This run uses the ASAP7 PDK with modified .lib files. The gates' delay, capacitance and power values were changed, so the results differ from those of the original ASAP7. The other PDK files (.lef, .gds, wire RC) are unchanged.

===== config.mk =====
export PLATFORM = asap7
export DESIGN_NAME = adat_tx_framer_flat
export DESIGN_NICKNAME = d
export VERILOG_FILES = /design/src/rtl/adat_pkg.sv /design/src/rtl/adat_tx_framer_if.sv /design/src/rtl/adat_frame_packer.sv /design/src/rtl/adat_tx_framer.sv /design/src/flat_wrapper.sv
export SDC_FILE = /design/constraint.sdc
export NUM_CORES = 1
export LEC_CHECK = 0
export BC_NLDM_LIB_FILES = /design/modified/asap7sc7p5t_AO_RVT_FF_nldm_211120.lib /design/modified/asap7sc7p5t_INVBUF_RVT_FF_nldm_220122.lib /design/modified/asap7sc7p5t_OA_RVT_FF_nldm_211120.lib /design/modified/asap7sc7p5t_SIMPLE_RVT_FF_nldm_211120.lib /design/modified/asap7sc7p5t_SEQ_RVT_FF_nldm_220123.lib
export BUFFER_PORTS_ARGS = -buffer_cell BUFx2_ASAP7_75t_R
export CORE_MARGIN = 1
export CORE_UTILIZATION = 37
export CORNER = BC
export DETAILED_ROUTE_END_ITERATION = 10
export PLACE_DENSITY = 0.61
export REMOVE_ABC_BUFFERS = 1
export SLEW_MARGIN = 20
export SYNTH_ARGS = -nofsm -noshare
export SYNTH_HDL_FRONTEND = slang
export SYNTH_SLANG_ARGS = --single-unit
export TNS_END_PERCENT = 20

===== constraint.sdc =====
# times in ps, capacitances in fF
create_clock -name clk -period 420 [get_ports clk]
set_clock_uncertainty 15 [all_clocks]
set_input_delay 42 -clock clk [delete_from_list [all_inputs] [get_ports clk]]
set_output_delay 42 -clock clk [all_outputs]
set_load 1 [all_outputs]

===== src/rtl/adat_pkg.sv =====
// ADAT framing constants and shared types.
// Used by the TX framer and the frame packer.
package adat_pkg;

  localparam int ADAT_FRAME_BITS = 256;
  localparam int ADAT_SYNC_ZEROS = 10;
  localparam int ADAT_MAX_CH     = 8;
  localparam int ADAT_SLOT_W     = 24;
  localparam int ADAT_NIB_PER_CH = ADAT_SLOT_W / 4;
  localparam int ADAT_CH_BITS    = ADAT_NIB_PER_CH * 5;
  localparam int ADAT_AUDIO_TOP  = ADAT_FRAME_BITS - 17;

  typedef logic [ADAT_FRAME_BITS-1:0] adat_frame_t;
  typedef logic [ADAT_SLOT_W-1:0] adat_slot_t;

  typedef struct packed {
    logic timecode;
    logic midi;
    logic smux;
  } adat_user_t;

  // one audio nibble with its leading framing 1
  function automatic logic [4:0] adat_nib(
    input logic [3:0] n
  );
    return {1'b1, n};
  endfunction

endpackage


===== src/rtl/adat_tx_framer_if.sv =====
// Frame handshake bus between mixer and ADAT framer.
// The source drives samples/user bits; the framer drives ready.
interface adat_tx_framer_if #(
  parameter int NUM_CH   = 8,
  parameter int SAMPLE_W = 24
);

  logic                       frame_valid;
  logic                       frame_ready;
  logic signed [SAMPLE_W-1:0] audio_in [NUM_CH];
  logic [2:0]                 user_in;

  modport master (
    output frame_valid,
    output audio_in,
    output user_in,
    input  frame_ready
  );

  modport slave (
    input  frame_valid,
    input  audio_in,
    input  user_in,
    output frame_ready
  );

endinterface


===== src/rtl/adat_frame_packer.sv =====
// Combinational ADAT frame builder: sync, user nibble,
// then eight 24-bit slots as 1-prefixed nibbles, MSB first.
module adat_frame_packer
  import adat_pkg::*;
(
  input  adat_slot_t  slots [ADAT_MAX_CH],
  input  adat_user_t  user,
  output adat_frame_t frame
);

  // lay out every field at its fixed bit position
  always_comb begin
    frame = '0;
    frame[ADAT_FRAME_BITS-1 -: ADAT_SYNC_ZEROS+1] =
      {1'b1, {ADAT_SYNC_ZEROS{1'b0}}};
    frame[ADAT_AUDIO_TOP+5 -: 5] =
      {1'b1, user.timecode, user.midi, user.smux, 1'b0};
    for (int c = 0; c < ADAT_MAX_CH; c++) begin
      for (int n = 0; n < ADAT_NIB_PER_CH; n++) begin
        frame[ADAT_AUDIO_TOP - c*ADAT_CH_BITS - n*5 -: 5] =
          adat_nib(slots[c][ADAT_SLOT_W-1 - 4*n -: 4]);
      end
    end
  end

endmodule


===== src/rtl/adat_tx_framer.sv =====
// ADAT lightpipe transmitter with own frame timing,
// a one-frame holding register and underrun detection.
module adat_tx_framer
  import adat_pkg::*;
#(
  parameter int OVERSAMPLE = 8,
  parameter int NUM_CH     = 8,
  parameter int SAMPLE_W   = 24
) (
  input  logic             clk,
  input  logic             reset_n,
  input  logic             enable,
  adat_tx_framer_if.slave  fin,
  input  logic             underrun_clr,
  output logic             underrun,
  output logic             frame_start,
  output logic             bitstream_out
);

  localparam int PH_W = (OVERSAMPLE > 1) ?
    $clog2(OVERSAMPLE) : 1;
  localparam int BIT_W = $clog2(ADAT_FRAME_BITS);
  localparam logic [PH_W-1:0] PH_LAST =
    PH_W'(OVERSAMPLE - 1);

  logic [PH_W-1:0]  phase;
  logic [BIT_W-1:0] bit_cnt;
  adat_frame_t      shift_reg;
  adat_frame_t      packed_frame;
  logic             hold_full;
  adat_slot_t       in_slot   [ADAT_MAX_CH];
  adat_slot_t       hold_slot [ADAT_MAX_CH];
  adat_slot_t       pack_slot [ADAT_MAX_CH];
  adat_user_t       hold_user;
  adat_user_t       pack_user;
  logic             boundary;
  logic             accept;

  assign boundary = enable && (phase == '0) &&
                    (bit_cnt == '0);
  assign accept   = fin.frame_valid && fin.frame_ready;

  // MSB-align active channels; unused slots send zero
  for (genvar c = 0; c < ADAT_MAX_CH; c++) begin : g_slot
    if (c < NUM_CH) begin : g_on
      assign in_slot[c] =
        ADAT_SLOT_W'(fin.audio_in[c]) <<
        (ADAT_SLOT_W - SAMPLE_W);
    end else begin : g_off
      assign in_slot[c] = '0;
    end
  end

  // an empty holding register packs as a silence frame
  always_comb begin
    pack_user = hold_full ? hold_user : '0;
    for (int c = 0; c < ADAT_MAX_CH; c++) begin
      pack_slot[c] = hold_full ? hold_slot[c] : '0;
    end
  end

  adat_frame_packer u_packer (
    .slots (pack_slot),
    .user  (pack_user),
    .frame (packed_frame)
  );

  // holding register and registered ready; no bypass
  always_ff @(posedge clk or negedge reset_n) begin
    if (!reset_n) begin
      hold_full       <= 1'b0;
      fin.frame_ready <= 1'b1;
      hold_user       <= '0;
      hold_slot       <= '{default: '0};
    end else begin
      if (boundary && hold_full) begin
        hold_full       <= 1'b0;
        fin.frame_ready <= 1'b1;
      end
      if (accept) begin
        hold_full       <= 1'b1;
        fin.frame_ready <= 1'b0;
        hold_slot       <= in_slot;
        hold_user       <= adat_user_t'(fin.user_in);
      end
    end
  end

  // bit timing: phase within a bit, bit within a frame
  always_ff @(posedge clk or negedge reset_n) begin
    if (!reset_n) begin
      phase   <= '0;
      bit_cnt <= '0;
    end else if (!enable) begin
      phase   <= '0;
      bit_cnt <= '0;
    end else if (phase == PH_LAST) begin
      phase   <= '0;
      bit_cnt <= bit_cnt + 1'b1;
    end else begin
      phase <= phase + 1'b1;
    end
  end

  // NRZI serialiser; frame bit 255 is emitted at load
  always_ff @(posedge clk or negedge reset_n) begin
    if (!reset_n) begin
      shift_reg     <= '0;
      bitstream_out <= 1'b0;
      frame_start   <= 1'b0;
    end else begin
      frame_start <= boundary;
      if (boundary) begin
        shift_reg     <= packed_frame << 1;
        bitstream_out <= ~bitstream_out;
      end else if (enable && (phase == '0)) begin
        bitstream_out <= bitstream_out ^
                         shift_reg[ADAT_FRAME_BITS-1];
        shift_reg     <= shift_reg << 1;
      end
    end
  end

  // sticky underrun; a new set beats a clear
  always_ff @(posedge clk or negedge reset_n) begin
    if (!reset_n) begin
      underrun <= 1'b0;
    end else if (boundary && !hold_full) begin
      underrun <= 1'b1;
    end else if (underrun_clr) begin
      underrun <= 1'b0;
    end
  end

endmodule


===== src/flat_wrapper.sv =====
// flat-port wrapper written by rule: the top's interface ports become plain ports
module adat_tx_framer_flat import adat_pkg::*;
#(
  parameter int OVERSAMPLE = 8,
  parameter int NUM_CH     = 8,
  parameter int SAMPLE_W   = 24
)
  (clk, reset_n, enable, underrun_clr, underrun, frame_start, bitstream_out, fin_frame_valid, fin_audio_in, fin_user_in, fin_frame_ready);
  adat_tx_framer_if #(.NUM_CH(NUM_CH), .SAMPLE_W(SAMPLE_W)) fin_i ();
  input  logic clk;
  input  logic reset_n;
  input  logic enable;
  input  logic underrun_clr;
  output logic underrun;
  output logic frame_start;
  output logic bitstream_out;
  input wire logic [$bits(fin_i.frame_valid)-1:0] fin_frame_valid;
  input wire logic [$bits(fin_i.audio_in)-1:0] fin_audio_in;
  input wire logic [$bits(fin_i.user_in)-1:0] fin_user_in;
  output wire logic [$bits(fin_i.frame_ready)-1:0] fin_frame_ready;
  assign fin_i.frame_valid = fin_frame_valid;
  assign fin_i.audio_in = {>>{fin_audio_in}};
  assign fin_i.user_in = fin_user_in;
  assign fin_frame_ready = fin_i.frame_ready;
  adat_tx_framer #(.OVERSAMPLE(OVERSAMPLE), .NUM_CH(NUM_CH), .SAMPLE_W(SAMPLE_W)) u_core (.clk(clk), .reset_n(reset_n), .enable(enable), .fin(fin_i), .underrun_clr(underrun_clr), .underrun(underrun), .frame_start(frame_start), .bitstream_out(bitstream_out));
endmodule

===== asap7_excerpts/config.mk =====
# From asap7/config.mk (excerpt)
# A value set with ?= is a default, which the design's own settings replace.
export DONT_USE_CELLS          = *x1p*_ASAP7* *xp*_ASAP7*
export DONT_USE_CELLS          += SDF* ICG*
export IO_PLACER_H             ?= M4
export IO_PLACER_V             ?= M5
export PLACE_DENSITY ?= 0.60
export MIN_ROUTING_LAYER       ?= M2
export MIN_CLK_ROUTING_LAYER   ?= M4
export MAX_ROUTING_LAYER       ?= M7

===== asap7_excerpts/tech.lef =====
# From asap7/lef/asap7_tech_1x_201209.lef (excerpt)
LAYER M1
  TYPE ROUTING ;
  DIRECTION VERTICAL ;
  PITCH 0.036 ;
  WIDTH 0.018 ;
END M1
LAYER M2
  TYPE ROUTING ;
  DIRECTION HORIZONTAL ;
  WIDTH 0.018 ;
  PITCH 0.045 0.036 ;
END M2
LAYER M3
  TYPE ROUTING ;
  DIRECTION VERTICAL ;
  PITCH 0.036 ;
  WIDTH 0.018 ;
END M3
LAYER M4
  TYPE ROUTING ;
  DIRECTION HORIZONTAL ;
  PITCH 0.048 ;
  WIDTH 0.024 ;
END M4
LAYER M5
  TYPE ROUTING ;
  DIRECTION VERTICAL ;
  PITCH 0.048 ;
  WIDTH 0.024 ;
END M5
LAYER M6
  TYPE ROUTING ;
  DIRECTION HORIZONTAL ;
  PITCH 0.064 ;
  WIDTH 0.032 ;
END M6
LAYER M7
  TYPE ROUTING ;
  DIRECTION VERTICAL ;
  PITCH 0.064 ;
  WIDTH 0.032 ;
  TYPE ROUTING ;
  DIRECTION VERTICAL ;
END M7
# From asap7/lef/asap7sc7p5t_28_R_1x_220121a.lef (excerpt)
SITE asap7sc7p5t
  CLASS CORE ;
  SIZE 0.054 BY 0.270 ;
END asap7sc7p5t

===== asap7_excerpts/setRC.tcl =====
# From asap7/setRC.tcl (excerpt)
# kohm/um and fF/um, for estimates until the routed wires are extracted.
set_layer_rc -layer M2 -resistance 4.62311E-02 -capacitance 1.84542E-01
set_layer_rc -layer M3 -resistance 3.63251E-02 -capacitance 1.53955E-01
set_layer_rc -layer M4 -resistance 2.03083E-02 -capacitance 1.89434E-01
set_layer_rc -layer M5 -resistance 1.93005E-02 -capacitance 1.71593E-01
set_layer_rc -layer M6 -resistance 1.18619E-02 -capacitance 1.76146E-01
set_layer_rc -layer M7 -resistance 1.25311E-02 -capacitance 1.47030E-01
set_wire_rc -signal -resistance 3.23151E-02 -capacitance 1.73323E-01
set_wire_rc -clock -resistance 5.13971E-02 -capacitance 1.44549E-01

===== asap7_excerpts/modified/cells.lib =====
/* modified .lib (not the original values) */
/* An excerpt, not the whole library; the values are the modified ones that the flow read. It holds,
   for a selection of cell families, the type with the most total area after synthesis (run 1). Some
   cells of the worst setup path after layout (run 1) are included. Delay tables are given for some
   arcs of that path, cut to the rows and columns near its slews and loads. Of an arc's conditions,
   only those that set its delay on the path are kept. The other tables are samples, cut to their
   first index points. All files have the units and conditions of the first. Other cells, attributes
   and tables are omitted. */
/* /design/modified/asap7sc7p5t_AO_RVT_FF_nldm_211120.lib (modified) */
library (asap7sc7p5t_AO_RVT_FF_nldm_211120) {
  delay_model : table_lookup;
  capacitive_load_unit (1,ff);
  leakage_power_unit : "1pW";
  time_unit : "1ps";
  voltage_unit : "1V";
  nom_voltage : 0.77;
  lu_table_template (delay_template_7x7_x1) {
    variable_1 : input_net_transition;
    variable_2 : total_output_net_capacitance;
  }
  power_lut_template (power_template_7x7_x1) {
    variable_1 : input_transition_time;
    variable_2 : total_output_net_capacitance;
  }
  cell (AO222x2_ASAP7_75t_R) {
    area : 0.17496;
    leakage_power () {
      value : 85.6233;
    }
    pin (Y) {
      direction : output;
      function : "(A1 * A2) + (B1 * B2) + (C1 * C2)";
      timing () {
        related_pin : "B1";
        timing_sense : positive_unate;
        timing_type : combinational;
        when : "(A1 * !A2 * B2 * !C1 * !C2)";
        cell_rise (delay_template_7x7_x1) {
          index_1 ("40, 80, 160");
          index_2 ("1.44, 2.88, 5.76");
          values ( \
            "20.6626, 22.7053, 26.1333", \
            "25.3738, 27.4803, 30.9534", \
            "31.3139, 33.6271, 37.2388" \
          );
        }
      }
      internal_power () {
        related_pin : "C2";
        when : "(!A1 * !A2 * !B1 * !B2 * C1)";
        rise_power (power_template_7x7_x1) {
          index_1 ("5, 10");
          index_2 ("1.44, 2.88, 5.76");
          values ( \
            "0.190024, 0.19703, 0.205959", \
            "0.186013, 0.192895, 0.202132" \
          );
        }
      }
    }
    pin (A1) {
      direction : input;
      capacitance : 0.581409;
      rise_capacitance : 0.57405;
      fall_capacitance : 0.581409;
    }
    pin (A2) {
      direction : input;
      capacitance : 0.548981;
      rise_capacitance : 0.548981;
      fall_capacitance : 0.548844;
    }
    pin (B1) {
      direction : input;
      capacitance : 0.577764;
      rise_capacitance : 0.571039;
      fall_capacitance : 0.577764;
    }
    pin (B2) {
      direction : input;
      capacitance : 0.533673;
      rise_capacitance : 0.533673;
      fall_capacitance : 0.532826;
    }
    pin (C1) {
      direction : input;
      capacitance : 0.619745;
      rise_capacitance : 0.619745;
      fall_capacitance : 0.619646;
    }
    pin (C2) {
      direction : input;
      capacitance : 0.578885;
      rise_capacitance : 0.578885;
      fall_capacitance : 0.57207;
    }
  }
}
/* /design/modified/asap7sc7p5t_INVBUF_RVT_FF_nldm_220122.lib (modified) */
library (asap7sc7p5t_INVBUF_RVT_FF_nldm_211120) {
  lu_table_template (delay_template_7x7_x1) {
    variable_1 : input_net_transition;
    variable_2 : total_output_net_capacitance;
  }
  power_lut_template (power_template_7x7_x1) {
    variable_1 : input_transition_time;
    variable_2 : total_output_net_capacitance;
  }
  cell (BUFx2_ASAP7_75t_R) {
    area : 0.0729;
    leakage_power () {
      value : 67.8433;
    }
    pin (Y) {
      direction : output;
      function : "A";
    }
    pin (A) {
      direction : input;
      capacitance : 0.467404;
      rise_capacitance : 0.467404;
      fall_capacitance : 0.467132;
    }
  }
  cell (BUFx6f_ASAP7_75t_R) {
    area : 0.1458;
    pin (Y) {
      direction : output;
      function : "A";
      timing () {
        related_pin : "A";
        timing_sense : positive_unate;
        timing_type : combinational;
        cell_rise (delay_template_7x7_x1) {
          index_1 ("80, 160");
          index_2 ("11.52, 23.04, 46.08");
          values ( \
            "24.5582, 29.2843, 38.3061", \
            "29.6692, 34.4762, 43.5957" \
          );
        }
      }
    }
    pin (A) {
      direction : input;
      capacitance : 1.07986;
      rise_capacitance : 1.07986;
      fall_capacitance : 1.07699;
    }
  }
  cell (INVx1_ASAP7_75t_R) {
    area : 0.04374;
    leakage_power () {
      value : 34.247;
    }
    pin (Y) {
      direction : output;
      function : "!A";
      timing () {
        related_pin : "A";
        timing_sense : negative_unate;
        timing_type : combinational;
        cell_rise (delay_template_7x7_x1) {
          index_1 ("5, 10, 20");
          index_2 ("0.72, 1.44");
          values ( \
            "4.42733, 6.11076", \
            "5.68724, 7.54427", \
            "7.47025, 9.93696" \
          );
        }
      }
      internal_power () {
        related_pin : "A";
        rise_power (power_template_7x7_x1) {
          index_1 ("5, 10, 20");
          index_2 ("0.72, 1.44");
          values ( \
            "0.124891, 0.128626", \
            "0.120249, 0.122497", \
            "0.12187, 0.122749" \
          );
        }
      }
    }
    pin (A) {
      direction : input;
      capacitance : 0.512787;
      rise_capacitance : 0.512759;
      fall_capacitance : 0.512787;
    }
  }
}
/* /design/modified/asap7sc7p5t_OA_RVT_FF_nldm_211120.lib (modified) */
library (asap7sc7p5t_OA_RVT_FF_nldm_211120) {
  lu_table_template (delay_template_7x7_x1) {
    variable_1 : input_net_transition;
    variable_2 : total_output_net_capacitance;
  }
  cell (OAI22x1_ASAP7_75t_R) {
    area : 0.1458;
    leakage_power () {
      value : 86.4562;
    }
    pin (Y) {
      direction : output;
      function : "(!A1 * !A2) + (!B1 * !B2)";
      timing () {
        related_pin : "A1";
        timing_sense : negative_unate;
        timing_type : combinational;
        cell_rise (delay_template_7x7_x1) {
          index_1 ("5, 10");
          index_2 ("0.72, 1.44, 2.88");
          values ( \
            "3.85564, 4.88588, 6.87253", \
            "4.42503, 5.45225, 7.46325" \
          );
        }
      }
    }
    pin (A1) {
      direction : input;
      capacitance : 1.37729;
      rise_capacitance : 1.35848;
      fall_capacitance : 1.37729;
    }
    pin (A2) {
      direction : input;
      capacitance : 1.53547;
      rise_capacitance : 1.53547;
      fall_capacitance : 1.53436;
    }
    pin (B1) {
      direction : input;
      capacitance : 1.27005;
      rise_capacitance : 1.26846;
      fall_capacitance : 1.27005;
    }
    pin (B2) {
      direction : input;
      capacitance : 1.43665;
      rise_capacitance : 1.43665;
      fall_capacitance : 1.41773;
    }
  }
}
/* /design/modified/asap7sc7p5t_SIMPLE_RVT_FF_nldm_211120.lib (modified) */
library (asap7sc7p5t_SIMPLE_RVT_FF_nldm_250407) {
  lu_table_template (delay_template_7x7) {
    variable_1 : input_net_transition;
    variable_2 : total_output_net_capacitance;
  }
  cell (AND3x1_ASAP7_75t_R) {
    area : 0.08748;
    cell_leakage_power : 34.8204;
    leakage_power () {
      value : 34.8204;
    }
    pin (Y) {
      direction : output;
      function : "(A * B * C)";
    }
    pin (A) {
      direction : input;
      capacitance : 0.692521;
      rise_capacitance : 0.691567;
      fall_capacitance : 0.692521;
    }
    pin (B) {
      direction : input;
      capacitance : 0.649194;
      rise_capacitance : 0.649194;
      fall_capacitance : 0.637353;
    }
    pin (C) {
      direction : input;
      capacitance : 0.684142;
      rise_capacitance : 0.684142;
      fall_capacitance : 0.671487;
    }
  }
  cell (AND4x1_ASAP7_75t_R) {
    area : 0.10206;
    pin (Y) {
      direction : output;
      function : "(A * B * C * D)";
      timing () {
        related_pin : "B";
        timing_sense : positive_unate;
        timing_type : combinational;
        cell_rise (delay_template_7x7) {
          index_1 ("40, 80");
          index_2 ("5.76, 11.52, 23.04");
          values ( \
            "29.5145, 40.2805, 61.2335", \
            "32.7978, 43.7041, 64.7674" \
          );
        }
      }
    }
    pin (A) {
      direction : input;
      capacitance : 0.697045;
      rise_capacitance : 0.695771;
      fall_capacitance : 0.697045;
    }
    pin (B) {
      direction : input;
      capacitance : 0.650691;
      rise_capacitance : 0.650691;
      fall_capacitance : 0.639515;
    }
    pin (C) {
      direction : input;
      capacitance : 0.648838;
      rise_capacitance : 0.648838;
      fall_capacitance : 0.63667;
    }
    pin (D) {
      direction : input;
      capacitance : 0.667859;
      rise_capacitance : 0.667859;
      fall_capacitance : 0.654919;
    }
  }
  cell (AND4x2_ASAP7_75t_R) {
    area : 0.11664;
    pin (Y) {
      direction : output;
      function : "(A * B * C * D)";
      timing () {
        related_pin : "B";
        timing_sense : positive_unate;
        timing_type : combinational;
        cell_rise (delay_template_7x7) {
          index_1 ("80, 160");
          index_2 ("23.04, 46.08");
          values ( \
            "49.4862, 70.7671", \
            "55.4444, 76.886" \
          );
        }
      }
    }
    pin (A) {
      direction : input;
      capacitance : 0.696259;
      rise_capacitance : 0.695114;
      fall_capacitance : 0.696259;
    }
    pin (B) {
      direction : input;
      capacitance : 0.650461;
      rise_capacitance : 0.650461;
      fall_capacitance : 0.638879;
    }
    pin (C) {
      direction : input;
      capacitance : 0.648049;
      rise_capacitance : 0.648049;
      fall_capacitance : 0.636092;
    }
    pin (D) {
      direction : input;
      capacitance : 0.666844;
      rise_capacitance : 0.666844;
      fall_capacitance : 0.653883;
    }
  }
  cell (NAND2x1_ASAP7_75t_R) {
    area : 0.08748;
    cell_leakage_power : 47.4648;
    leakage_power () {
      value : 47.4648;
    }
    pin (Y) {
      direction : output;
      function : "(!A) + (!B)";
      timing () {
        related_pin : "A";
        timing_sense : negative_unate;
        timing_type : combinational;
        cell_rise (delay_template_7x7) {
          index_1 ("5, 10");
          index_2 ("0.72, 1.44, 2.88");
          values ( \
            "6.51415, 8.19605, 11.4654", \
            "7.89094, 9.58289, 12.8745" \
          );
        }
      }
    }
    pin (A) {
      direction : input;
      capacitance : 0.830815;
      rise_capacitance : 0.830815;
      fall_capacitance : 0.804889;
    }
    pin (B) {
      direction : input;
      capacitance : 0.832023;
      rise_capacitance : 0.830784;
      fall_capacitance : 0.832023;
    }
  }
  cell (NOR3x1_ASAP7_75t_R) {
    area : 0.16038;
    cell_leakage_power : 26.1828;
    leakage_power () {
      value : 26.1828;
    }
    pin (Y) {
      direction : output;
      function : "(!A * !B * !C)";
      timing () {
        related_pin : "A";
        timing_sense : negative_unate;
        timing_type : combinational;
        cell_rise (delay_template_7x7) {
          index_1 ("5, 10, 20");
          index_2 ("0.72, 1.44");
          values ( \
            "5.56673, 7.27947", \
            "6.69733, 8.43301", \
            "8.12573, 10.4105" \
          );
        }
      }
    }
    pin (A) {
      direction : input;
      capacitance : 1.52134;
      rise_capacitance : 1.52134;
      fall_capacitance : 1.51635;
    }
    pin (B) {
      direction : input;
      capacitance : 1.48028;
      rise_capacitance : 1.42805;
      fall_capacitance : 1.48028;
    }
    pin (C) {
      direction : input;
      capacitance : 1.43863;
      rise_capacitance : 1.38072;
      fall_capacitance : 1.43863;
    }
  }
  cell (OR4x1_ASAP7_75t_R) {
    area : 0.10206;
    cell_leakage_power : 79.8994;
    leakage_power () {
      value : 79.8994;
    }
    pin (Y) {
      direction : output;
      function : "(A) + (B) + (C) + (D)";
      timing () {
        related_pin : "A";
        timing_sense : positive_unate;
        timing_type : combinational;
        cell_rise (delay_template_7x7) {
          index_1 ("5, 10, 20");
          index_2 ("0.72, 1.44, 2.88");
          values ( \
            "7.75321, 9.35404, 12.3563", \
            "8.86101, 10.4638, 13.4748", \
            "10.3881, 12.0228, 15.0594" \
          );
        }
      }
    }
    pin (A) {
      direction : input;
      capacitance : 0.637222;
      rise_capacitance : 0.637222;
      fall_capacitance : 0.635719;
    }
    pin (B) {
      direction : input;
      capacitance : 0.595236;
      rise_capacitance : 0.58408;
      fall_capacitance : 0.595236;
    }
    pin (C) {
      direction : input;
      capacitance : 0.593964;
      rise_capacitance : 0.581676;
      fall_capacitance : 0.593964;
    }
    pin (D) {
      direction : input;
      capacitance : 0.61153;
      rise_capacitance : 0.59817;
      fall_capacitance : 0.61153;
    }
  }
  cell (TIEHIx1_ASAP7_75t_R) {
    area : 0.04374;
    cell_leakage_power : 0.908088;
    leakage_power () {
      value : 0.908088;
    }
    pin (H) {
      direction : output;
      function : "1";
    }
  }
  cell (XOR2x2_ASAP7_75t_R) {
    area : 0.16038;
    cell_leakage_power : 146.68;
    leakage_power () {
      value : 146.68;
    }
    pin (Y) {
      direction : output;
      function : "(A * !B) + (!A * B)";
      timing () {
        related_pin : "A";
        timing_sense : non_unate;
        timing_type : combinational;
        cell_rise (delay_template_7x7) {
          index_1 ("5, 10, 20");
          index_2 ("1.44, 2.88");
          values ( \
            "13.3784, 14.8757", \
            "14.2282, 15.7279", \
            "15.7062, 17.2071" \
          );
        }
      }
    }
    pin (A) {
      direction : input;
      capacitance : 0.736911;
      rise_capacitance : 0.679852;
      fall_capacitance : 0.736911;
    }
    pin (B) {
      direction : input;
      capacitance : 0.800488;
      rise_capacitance : 0.800488;
      fall_capacitance : 0.795648;
    }
  }
}
/* /design/modified/asap7sc7p5t_SEQ_RVT_FF_nldm_220123.lib (modified) */
library (asap7sc7p5t_SEQ_RVT_FF_nldm_220123) {
  lu_table_template (delay_template_7x7) {
    variable_1 : input_net_transition;
    variable_2 : total_output_net_capacitance;
  }
  power_lut_template (passive_power_template_7x1) {
    variable_1 : input_transition_time;
  }
  cell (DFFASRHQNx1_ASAP7_75t_R) {
    area : 0.37908;
    leakage_power () {
      value : 102.962;
    }
    pin (QN) {
      direction : output;
      function : "IQN";
      timing () {
        related_pin : "CLK";
        timing_sense : non_unate;
        timing_type : rising_edge;
        cell_rise (delay_template_7x7) {
          index_1 ("5, 10, 20");
          index_2 ("5.76, 11.52");
          values ( \
            "41.4277, 53.6103", \
            "42.557, 54.767", \
            "44.5629, 56.7683" \
          );
        }
      }
    }
    pin (CLK) {
      direction : input;
      capacitance : 0.39749;
      rise_capacitance : 0.39749;
      fall_capacitance : 0.397337;
      internal_power () {
        when : "(!D * !RESETN * !SETN * !QN)";
        rise_power (passive_power_template_7x1) {
          index_1 ("5, 10");
          values ( \
            "0.277635, 0.273618" \
          );
        }
      }
    }
    pin (D) {
      direction : input;
      capacitance : 0.492509;
      rise_capacitance : 0.492509;
      fall_capacitance : 0.490204;
    }
    pin (RESETN) {
      direction : input;
      capacitance : 0.634298;
      rise_capacitance : 0.634298;
      fall_capacitance : 0.632239;
    }
    pin (SETN) {
      direction : input;
      capacitance : 0.919923;
      rise_capacitance : 0.918067;
      fall_capacitance : 0.919923;
    }
    ff (IQN,IQNN) {
      clear : "!SETN";
      clocked_on : "CLK";
      next_state : "!D";
      preset : "!RESETN";
    }
  }
}

(results with the modified .lib)
; ---- Use of the excerpt's cells after synthesis (run 1)
[synth_cells_by_type]
columns = cell, count, total_area_um2
row1 = DFFASRHQNx1, 466, 176.651
row2 = AO222x2, 194, 33.942
row3 = INVx1, 448, 19.596
row4 = AND3x1, 198, 17.321
row5 = BUFx2, 123, 8.967
row6 = OAI22x1, 12, 1.750
row7 = NAND2x1, 6, 0.525
row8 = AND4x1, 5, 0.510
row9 = OR4x1, 4, 0.408
row10 = NOR3x1, 2, 0.321
row11 = XOR2x2, 2, 0.321
row12 = TIEHIx1, 1, 0.044
row13 = other types (17), 300, 30.268
row14 = total, 1761, 290.623

; ---- Slew, load and delay along the final worst setup path (run 1)
; Extracted parasitics: loads include the wires, and delays are computed at the effective capacitance, not at the whole load.
[layout_launch]
kind = flip-flop to flip-flop
launch_clock_arrival_ps = 60.1
[layout_arcs]
columns = cell, pins, edge_in_out, input_wire_delay_ps, in_slew_ps, load_fF, cell_delay_ps, out_arrival_ps
row1 = DFFASRHQNx1, CLK->QN, rise->rise, 0.0, 9.8, 7.31, 45.2, 105.3
row2 = AND4x1, B->Y, rise->rise, 1.3, 40.8, 22.87, 58.2, 164.8
row3 = AND4x2, B->Y, rise->rise, 3.2, 103.5, 38.65, 58.5, 226.6
row4 = BUFx6f, A->Y, rise->rise, 15.6, 103.6, 27.88, 25.2, 267.4
row5 = AO222x2, B1->Y, rise->rise, 20.6, 69.2, 0.63, 22.9, 310.9
[layout_path_end]
arrival_ps = 311.0
required_ps = 452.1
slack_ps = 141.1

(results with the modified .lib)
==> results_dict.tcl, run 1 <==
set metrics [dict create \
    final_common_cell "BUFx2" \
    io_pins 204 \
    fin_crit_ps 278.9 \
    p_per_area_nw_per_um2 14200 \
    fin_cells 3184 \
    die_w_um 30.03 \
    cts_buffers 27 \
    ys_top_cells_by_area "DFFASRHQNx1, AO222x2, INVx1" \
    ys_seq_area_share_pct 60.78 \
    syn_avg_cell_area_um2 0.1650 \
    fillers 3765 \
    synth_top_area_share_pct 60.78 \
    viasPerCell 6.703 \
    cp.arrival_ps 311 \
    grt_usage_pct 8.178 \
    port_buffers 203 \
    vias 21340 \
    grt_pass1_vias 19980 \
    final_cell_mix "BUFx2, DFFASRHQNx1, TIEHIx1" \
    synth-seq-cells 466 \
    holdCritPathClass "input port to flop" \
    yosysWarnings 1 \
    slew_headroom_pct 42.18 \
    synth.distinct_cells 29 \
    ctsResizeCount 0 \
    routedWlPerCell_um 1.957 \
    cts_post_setup_buffers_inserted 0 \
    drtPass1Iterations 4 \
    combPwrFrac_pct 33.3 \
    finalSetupViolCount 0 \
    period_share_pct 66.41 \
    dp.cells 2570 \
    rows 103 \
    cts-htree-levels 1 \
    clock-sinks 466 \
    cp-start-kind "flop" \
    syn-cell-area_um2 290.6 \
    rsz0062_at_grt "false" \
    dr_wl_m4_um 509 \
    cts.clk_slew.worst_paths_ps 11 \
    register_area_um2 176.7 \
    pwr-share-clk_pct 26.2 \
    cp.required_ps 452 \
    hold_violations 0 \
    grt_overflow 0 \
    clockRootBuffer "BUFx8" \
    die_area_um2 901.6 \
    fp.dieH_um 30.03 \
    pwr-share-seq_pct 40.5 \
    drv_cap 0 \
    critical_path_class "flop to flop" \
    worstSkewPairLatency_ps 61 \
    crit_path_end_kind "flop" \
    power_switching_mw 1.607 \
    crit_fanout 45 \
    netlist_instances 1761 \
    grt_pass1_wl_mm 9.915 \
    wl_mm 6.232 \
    num_antenna_cells 0 \
    grt_start_max_net_pins 146 \
    route.m3.wl_mm 3.142 \
    core_um2 777.9 \
    ant_nets 0 \
    finalMaxSlewViolations 0 \
    p_int_mw 3.775 \
    max_freq_ghz 3.585 \
    ir_drop_v 0.005556 \
    outcome "complete, no violations" \
    p_leak_nw 112.5 \
    tns_ps 0 \
    layout-drive-gt1-share_pct 36.26 \
    synth_area_leader_cell "DFFASRHQNx1" \
    areaGrowthSynthToFinish_pct 30.45 \
    cts.path.max_buffers 3 \
    num-nets-final 3105 \
    post-route-util_pct 48.73 \
    rrSetupSlack_ps 141 \
    hpwl_mm 3.841 \
    dr.first_iter.drc_count 665 \
    routabilityCongestion 0.5431 \
    worstMarginPinSlew_ps 185.0 \
    wl_m2_mm 2.393 \
    initial_core_util_pct 37.36 \
    drc_errors 0 \
    swShare_pct 29.86 \
    cts_tree "built" \
    multiInputGateArea_um2 83.16 \
    largest_register_ff_count 255 \
]
## routing by layer
metal / up-vias / global-route usage, % / share of wire [%]
M1: 7878 / - / -
M2: 12110 / 19.90 / 38
M3: 1175 / 17.15 / 50
M4: 183 / 1.439 / 8.2
M5: 0 / 1.525 / 3.0
M6: 0 / 0 / 0
M7: - / 0 / 0
## synthesized netlist by cell type (all sizes together)
cell type  number
AOI21           1
INV           448
NAND2           6
AO211           2
NOR3            2
BUF           149
XOR2            2
OR3             4
AOI22          49
OAI21           6
AND4            5
OAI22          12
AO222         194
AND3          198
AO21          195
AO32            1
OR2             2
OR5             3
OR4             4
OA31            2
DFFASRHQN     466
OA21            3
AOI211          1
TIEHI           1
AND2            2
NAND3           1
OA211           2
## power groups by stage
stage | Combinational, mW | Sequential (mW) | Clock, mW
floorplan | 1.36 | 2.17 | 0
global placement | 1.55 | 2.20 | 0
detailed placement | 1.58 | 2.21 | 0
CTS | 1.77 | 2.18 | 1.43
global route | 1.89 | 2.21 | 1.48
finish | 1.79 | 2.18 | 1.41
## per-stage QoR
step / cell area (um^2) / setup WS, ps / hold slack (ps) / power (mW)
finish: 379.1 / 141.1 / 3.826 / 5.382
global route: 379.1 / 140.7 / 0.3053 / 5.571
CTS: 376.0 / 151.3 / -18.01 / 5.387
detailed placement: 325.8 / 136.1 / 11.05 / 3.781
global placement: 325.8 / 137.8 / 10.91 / 3.754
floorplan: 299.7 / -465.5 / 7.914 / 3.539
## timing repair
| action | in CTS | in global routing |
|---|---|---|
| hold buffers | 525 | 38 |
| endpoints found under the setup margin | 0 | 0 |
| endpoints found under the hold margin | 241 | 59 |
## cell families after synthesis
family | after synthesis | synth area share (%)
other cells | 1 | 0.01505
xor+xnor | 2 | 0.1104
buf+inv | 597 | 10.62
simple gates | 227 | 6.983
compound gates | 468 | 21.49
flops | 466 | 60.78
## worst paths after layout
| check | start | end | depth (start not counted) |
|---|---|---|---|
| worst max-delay path | u_core.phase[1]$_DFF_PN0_ | u_core.shift_reg[127]$_DFFE_PN0P_ | 4 |
| worst min-delay path | fin_audio_in[129] | u_core.hold_slot[129]$_DFFE_PN0P_ | 5 |
| worst max register to register | u_core.phase[1]$_DFF_PN0_ | u_core.shift_reg[127]$_DFFE_PN0P_ | 4 |
| worst min register to register | u_core.shift_reg[129]$_DFFE_PN0P_ | u_core.shift_reg[130]$_DFFE_PN0P_ | 1 |
| max in group asynchronous | reset_n | u_core.shift_reg[193]$_DFFE_PN0P_ | 5 |
| min in group asynchronous | reset_n | u_core.shift_reg[130]$_DFFE_PN0P_ | 4 |
## layout make-up
type                            count  area share (%)
Sequential cell                   466           46.60
Clock inverter                     11          0.4038
Tap cell                          258           1.984
Clock buffer                       39           2.734
Tie cell                          466           5.377
Multi-Input combinational cell    697           21.94
Inverter                          448           5.177
Timing Repair Buffer              799           15.79
## worst max-delay path: stages (launching register included)
cell and delay, ps:
DFFASRHQNx1 45, AND4x1 58, AND4x2 58, BUFx6f 25, AO222x2 23
Note: power is estimated with default switching activity, not from simulation.
==> run 2, diff against run 1 <==
- PLACE_DENSITY: 0.61 -> 0.63
- clock period: 420 -> 250 ps (I/O delays scaled with it)
(results with the modified .lib)
==> results_dict.tcl, run 2 (same netlist as run 1, synthesis figures left out) <==
set metrics [dict create \
    hold_violations 0 \
    cpMaxStageDelayCell "DFFASRHQNx1" \
    p_leak_nw 122.2 \
    worstSkewPairLatency_ps 61 \
    cts-htree-levels 1 \
    crit_chain "AND4x1, AND4x2, BUFx3, AO222x2" \
    finalMaxSlewViolations 0 \
    placed_area_um2 328.9 \
    pwr-share-clk_pct 22.8 \
    reg2reg_from "u_core.bit_cnt[0]$_DFFE_PN0P_" \
    rsz0062_at_grt "false" \
    slew_headroom_pct 51.59 \
    fp.dieH_um 30.03 \
    routedWlPerCell_um 1.907 \
    ctsResizeCount 0 \
    die_w_um 30.03 \
    critical_path.top_delay_family "simple AND/OR/NAND/NOR gates" \
    finalSetupViolCount 0 \
    fin_ws_ps 44.51 \
    viasPerCell 6.571 \
    clock-sinks 466 \
    worstMarginPinSlew_ps 154.9 \
    cp.arrival_ps 238 \
    holdCritPathClass "input port to async pin" \
    max_freq_ghz 4.866 \
    final_cell_mix "BUFx2, DFFASRHQNx1, TIEHIx1" \
    period_share_pct 82.20 \
    io_pins 204 \
    pwr-share-seq_pct 37.4 \
    cts_tree "built" \
    swShare_pct 29.29 \
    grt_pass1_vias 20160 \
    ir_drop_v 0.01032 \
    rrSetupSlack_ps 45 \
    grt_start_max_net_pins 61 \
    r2r_cells 4 \
    grt_overflow 0 \
    wl_m2_mm 2.388 \
    fin_crit_ps 205.5 \
    die_area_um2 901.6 \
    cts.clk_slew.worst_paths_ps 11 \
    dr_wl_m4_um 552 \
    initial_core_util_pct 37.36 \
    cp.required_ps 283 \
    clockRootBuffer "BUFx8" \
    outcome "complete, no violations" \
    wl_mm 6.570 \
    power_switching_mw 2.873 \
    p_int_mw 6.936 \
    areaGrowthSynthToFinish_pct 36.88 \
    max_stage_delay_ps 44 \
    drc_errors 0 \
    routabilityCongestion 0.5433 \
    grt_pass1_wl_mm 10.09 \
    ant_nets 0 \
    final_common_cell "BUFx2" \
    vias 22640 \
    stdcell_area_um2 397.8 \
    critical_path_class "flop to flop" \
    place_worst_setup_slack_ps 49.10 \
    hpwl_mm 4.104 \
    cts.path.max_buffers 3 \
    grt_usage_pct 8.353 \
    combPwrFrac_pct 39.8 \
    num-nets-final 3368 \
    route.m3.wl_mm 3.456 \
    critPathBufInv 1 \
    port_buffers 203 \
    crit_fanout 39 \
    layout-drive-gt1-share_pct 41.48 \
    dr.first_iter.drc_count 734 \
    cts_buffers 27 \
    drv_cap 0 \
    rows 103 \
    cp-start-kind "flop" \
    core_um2 777.9 \
    crit_path_end_kind "flop" \
    num_antenna_cells 0 \
    r2r_end "u_core.shift_reg[148]$_DFFE_PN0P_" \
    p_per_area_nw_per_um2 24660 \
    drtPass1Iterations 4 \
    largest_register_ff_count 255 \
]
[run 2: cell types whose count changed in the layout (fill, tap and decap cells not counted), moves of 2 or more]
cell,delta
BUFx12,-5
BUFx2,+236
BUFx3,+23
BUFx6f,+7
BUFx8,+2
INVx3,+3
INVx4,-2
INVx6,-2
[run 2: metal layers]
| metal | GRT usage [%] | vias up | share of wire, % |
|---|---|---|---|
| M1 | - | 8402 | - |
| M5 | 1.574 | 0 | 2.6 |
| M4 | 1.311 | 175 | 8.4 |
| M2 | 19.81 | 12810 | 36 |
| M7 | 0 | - | 0 |
| M3 | 18.03 | 1249 | 53 |
| M6 | 0 | 0 | 0 |
[run 2: cell type report]
type | instances | area (um^2)
clock buffer | 38 | 9.696
clock inverter | 10 | 1.123
fill | 3652 | 380.1
inverter | 448 | 19.62
multi-input combinational | 697 | 83.16
sequential | 466 | 176.7
tap | 258 | 7.523
tie | 466 | 20.38
timing repair buffer | 1062 | 79.64
[run 2: per-stage QoR]
step                instances  TNS, ps  power, mW  hold slack (ps)  util, %
CTS                      3178        0      9.415           -37.14    48.64
floorplan                2077  -234553      5.895           -9.086        -
global route             3445        0      10.14           0.4298    51.14
finish                   3445        0      9.809           0.2224    51.14
detailed placement       2600        0      6.417            11.22    42.28
global placement         2600        0      6.364            10.77    42.28
[run 2: worst min-delay path, cell delays in order]
cell and delay, ps:
BUFx2 8, BUFx2 10, BUFx2 10, BUFx6f 11, BUFx6f 20
[run 2: power by group through the flow]
| stage | clock [mW] | sequential (mW) | combinational (mW) |
|---|---|---|---|
| after floorplan | 0 | 3.73 | 2.16 |
| after global placement | 0 | 3.70 | 2.67 |
| after detailed placement | 0 | 3.71 | 2.71 |
| after CTS | 2.26 | 3.67 | 3.49 |
| after global routing | 2.33 | 3.71 | 4.09 |
| final | 2.24 | 3.67 | 3.90 |
[run 2: worst max-delay path by stage]
| stage | depth (start not counted) | endpoint | start |
|---|---|---|---|
| 3_3_place_gp | 4 | u_core.shift_reg[142]$_DFFE_PN0P_ | u_core.bit_cnt[0]$_DFFE_PN0P_ |
| 4_1_cts | 4 | u_core.shift_reg[146]$_DFFE_PN0P_ | u_core.bit_cnt[0]$_DFFE_PN0P_ |
| 3_5_place_dp | 4 | u_core.shift_reg[144]$_DFFE_PN0P_ | u_core.bit_cnt[0]$_DFFE_PN0P_ |
| 2_1_floorplan | 3 | u_core.hold_slot[0]$_DFFE_PN0P_ | u_core.fin.frame_ready$_DFFE_PN1P_ |
| 5_1_grt | 4 | u_core.shift_reg[142]$_DFFE_PN0P_ | u_core.bit_cnt[0]$_DFFE_PN0P_ |
| 6_report | 4 | u_core.shift_reg[148]$_DFFE_PN0P_ | u_core.bit_cnt[0]$_DFFE_PN0P_ |
[run 2: repair_timing]
| action | CTS | global route |
|---|---|---|
| endpoints found under the hold margin | 558 | 78 |
| hold buffers | 530 | 267 |
| setup buffers | 0 | 0 |
| setup endpoints to repair | 0 | 0 |
==> run 3, diff against run 2 <==
- PLACE_DENSITY: 0.63 -> 0.61
- clock period: 250 -> 210 ps (I/O delays scaled with it)
(results with the modified .lib)
==> results_dict.tcl, run 3 (same netlist as run 1, synthesis figures left out) <==
set metrics [dict create \
    max_stage_delay_ps 41 \
    cpMaxStageDelayCell "DFFASRHQNx1" \
    pwr-share-clk_pct 24.8 \
    layout-drive-gt1-share_pct 43.79 \
    cp-start-kind "flop" \
    clock-sinks 466 \
    ctsResizeCount 0 \
    finalMaxSlewViolations 0 \
    worstSetupPathDepth 4 \
    period_share_pct 90.24 \
    r2r_cells 4 \
    pwr-share-seq_pct 36.2 \
    grt_usage_pct 8.403 \
    place_worst_setup_slack_ps 30.74 \
    cts.path.max_buffers 3 \
    port_buffers 203 \
    clockRootBuffer "BUFx8" \
    finalSetupViolCount 0 \
    grt_pass1_vias 19960 \
    crit_path_end_kind "flop" \
    fp.dieH_um 30.03 \
    p_int_mw 8.657 \
    holdPathStages 7 \
    areaGrowthSynthToFinish_pct 40.89 \
    p_leak_nw 128.8 \
    fin_crit_ps 189.5 \
    viasPerCell 6.483 \
    cp.required_ps 242 \
    io_pins 204 \
    finalPower_mw 12.06 \
    rows 103 \
    fin_ws_ps 20.49 \
    worstMarginPinSlew_ps 161.1 \
    slew_headroom_pct 49.66 \
    fin_cells 3576 \
    hold_violations 0 \
    grt_pass1_wl_mm 10.13 \
    die_area_um2 901.6 \
    worstSkewPairLatency_ps 61 \
    num_antenna_cells 0 \
    cts.clk_slew.worst_paths_ps 11 \
    final_common_cell "BUFx2" \
    multiInputGateArea_um2 83.16 \
    dr.first_iter.drc_count 730 \
    p_per_area_nw_per_um2 29460 \
    critical_path.top_delay_family "simple AND/OR/NAND/NOR gates" \
    cts_tree "built" \
    outcome "complete, no violations" \
    register_area_um2 176.7 \
    dp.cells 2613 \
    tns_ps 0 \
    post-route-util_pct 52.64 \
    critical_path_class "flop to flop" \
    routabilityCongestion 0.5349 \
    cts-htree-levels 1 \
    power_switching_mw 3.405 \
    ir_drop_v 0.01224 \
    critPathBufInv 1 \
    rsz0062_at_grt "false" \
    holdCritPathClass "input port to flop" \
    ant_nets 0 \
    final_cell_mix "BUFx2, DFFASRHQNx1, TIEHIx1" \
    cts_buffers 26 \
    drc_errors 0 \
    grt_start_max_net_pins 63 \
    num-nets-final 3499 \
    combPwrFrac_pct 39.1 \
    max_freq_ghz 5.277 \
    grt_overflow 0 \
    cp.arrival_ps 221 \
    wl_mm 6.777 \
    stdcell_area_um2 409.5 \
    hpwl_mm 4.112 \
    initial_core_util_pct 37.36 \
    swShare_pct 28.23 \
    whs_ps 1.169 \
    crit_fanout 51 \
    largest_register_ff_count 255 \
    drv_cap 0 \
    vias 23180 \
    routedWlPerCell_um 1.895 \
    fillers 3708 \
    die_w_um 30.03 \
    core_um2 777.9 \
    placed_area_um2 330.7 \
    crit_chain "AND4x1, AND4x2, BUFx6f, AO222x2" \
    drtPass1Iterations 6 \
]
run 3: cell count changes in the layout (fill, tap and decap cells not counted), moves of 3 or more:
cell / delta
BUFx6f: +12
INVx5: -3
INVx3: -3
BUFx2: +114
BUFx12: +9
run 3: final cells by class:
type	count	area share, %
Clock buffer	43	2.834
Clock inverter	4	0.08902
Inverter	448	4.793
Multi-Input combinational cell	697	20.31
Sequential cell	466	43.14
Tap cell	258	1.837
Tie cell	466	4.978
Timing Repair Buffer	1194	22.02
run 3: per-layer routing:
layer,vias up,wire length (um),global-route usage [%]
M1,8664,-,-
M7,-,0,0
M2,13140,2487,20.22
M6,0,0,0
M3,1202,3577,17.83
M5,0,184,1.601
M4,177,527,1.396
run 3: tightest hold or removal path, stage by stage:
cell and delay [ps]:
BUFx2 9, BUFx2 10, BUFx2 10, AND3x1 7
BUFx2 10, AO21x1 8, BUFx2 10
run 3: power groups by stage:
stage | sequential, mW | clock (mW) | combinational [mW]
after floorplan | 4.15 | 0 | 2.29
after global placement | 4.40 | 0 | 3.19
after detailed placement | 4.41 | 0 | 3.23
after CTS | 4.37 | 3.02 | 4.17
after global routing | 4.42 | 3.11 | 4.94
final | 4.36 | 2.99 | 4.71
run 3: worst paths after layout:
| path | end | slack (ps) | startpoint |
|---|---|---|---|
| max in group asynchronous | u_core.hold_slot[79]$_DFFE_PN0P_ | 53 | reset_n |
| min in group asynchronous | u_core.shift_reg[232]$_DFFE_PN0P_ | 4 | reset_n |
| hold reg to reg | u_core.shift_reg[249]$_DFFE_PN0P_ | 9 | u_core.shift_reg[248]$_DFFE_PN0P_ |
| setup / recovery | u_core.shift_reg[204]$_DFFE_PN0P_ | 20 | u_core.bit_cnt[3]$_DFFE_PN0P_ |
| setup reg to reg | u_core.shift_reg[204]$_DFFE_PN0P_ | 20 | u_core.bit_cnt[3]$_DFFE_PN0P_ |
| hold / removal | u_core.hold_slot[44]$_DFFE_PN0P_ | 1 | fin_audio_in[44] |
run 3: timing repair:
item,4_1_cts,5_1_grt
endpoints found under the hold margin,594,180
hold buffers,535,381
setup buffers,0,0
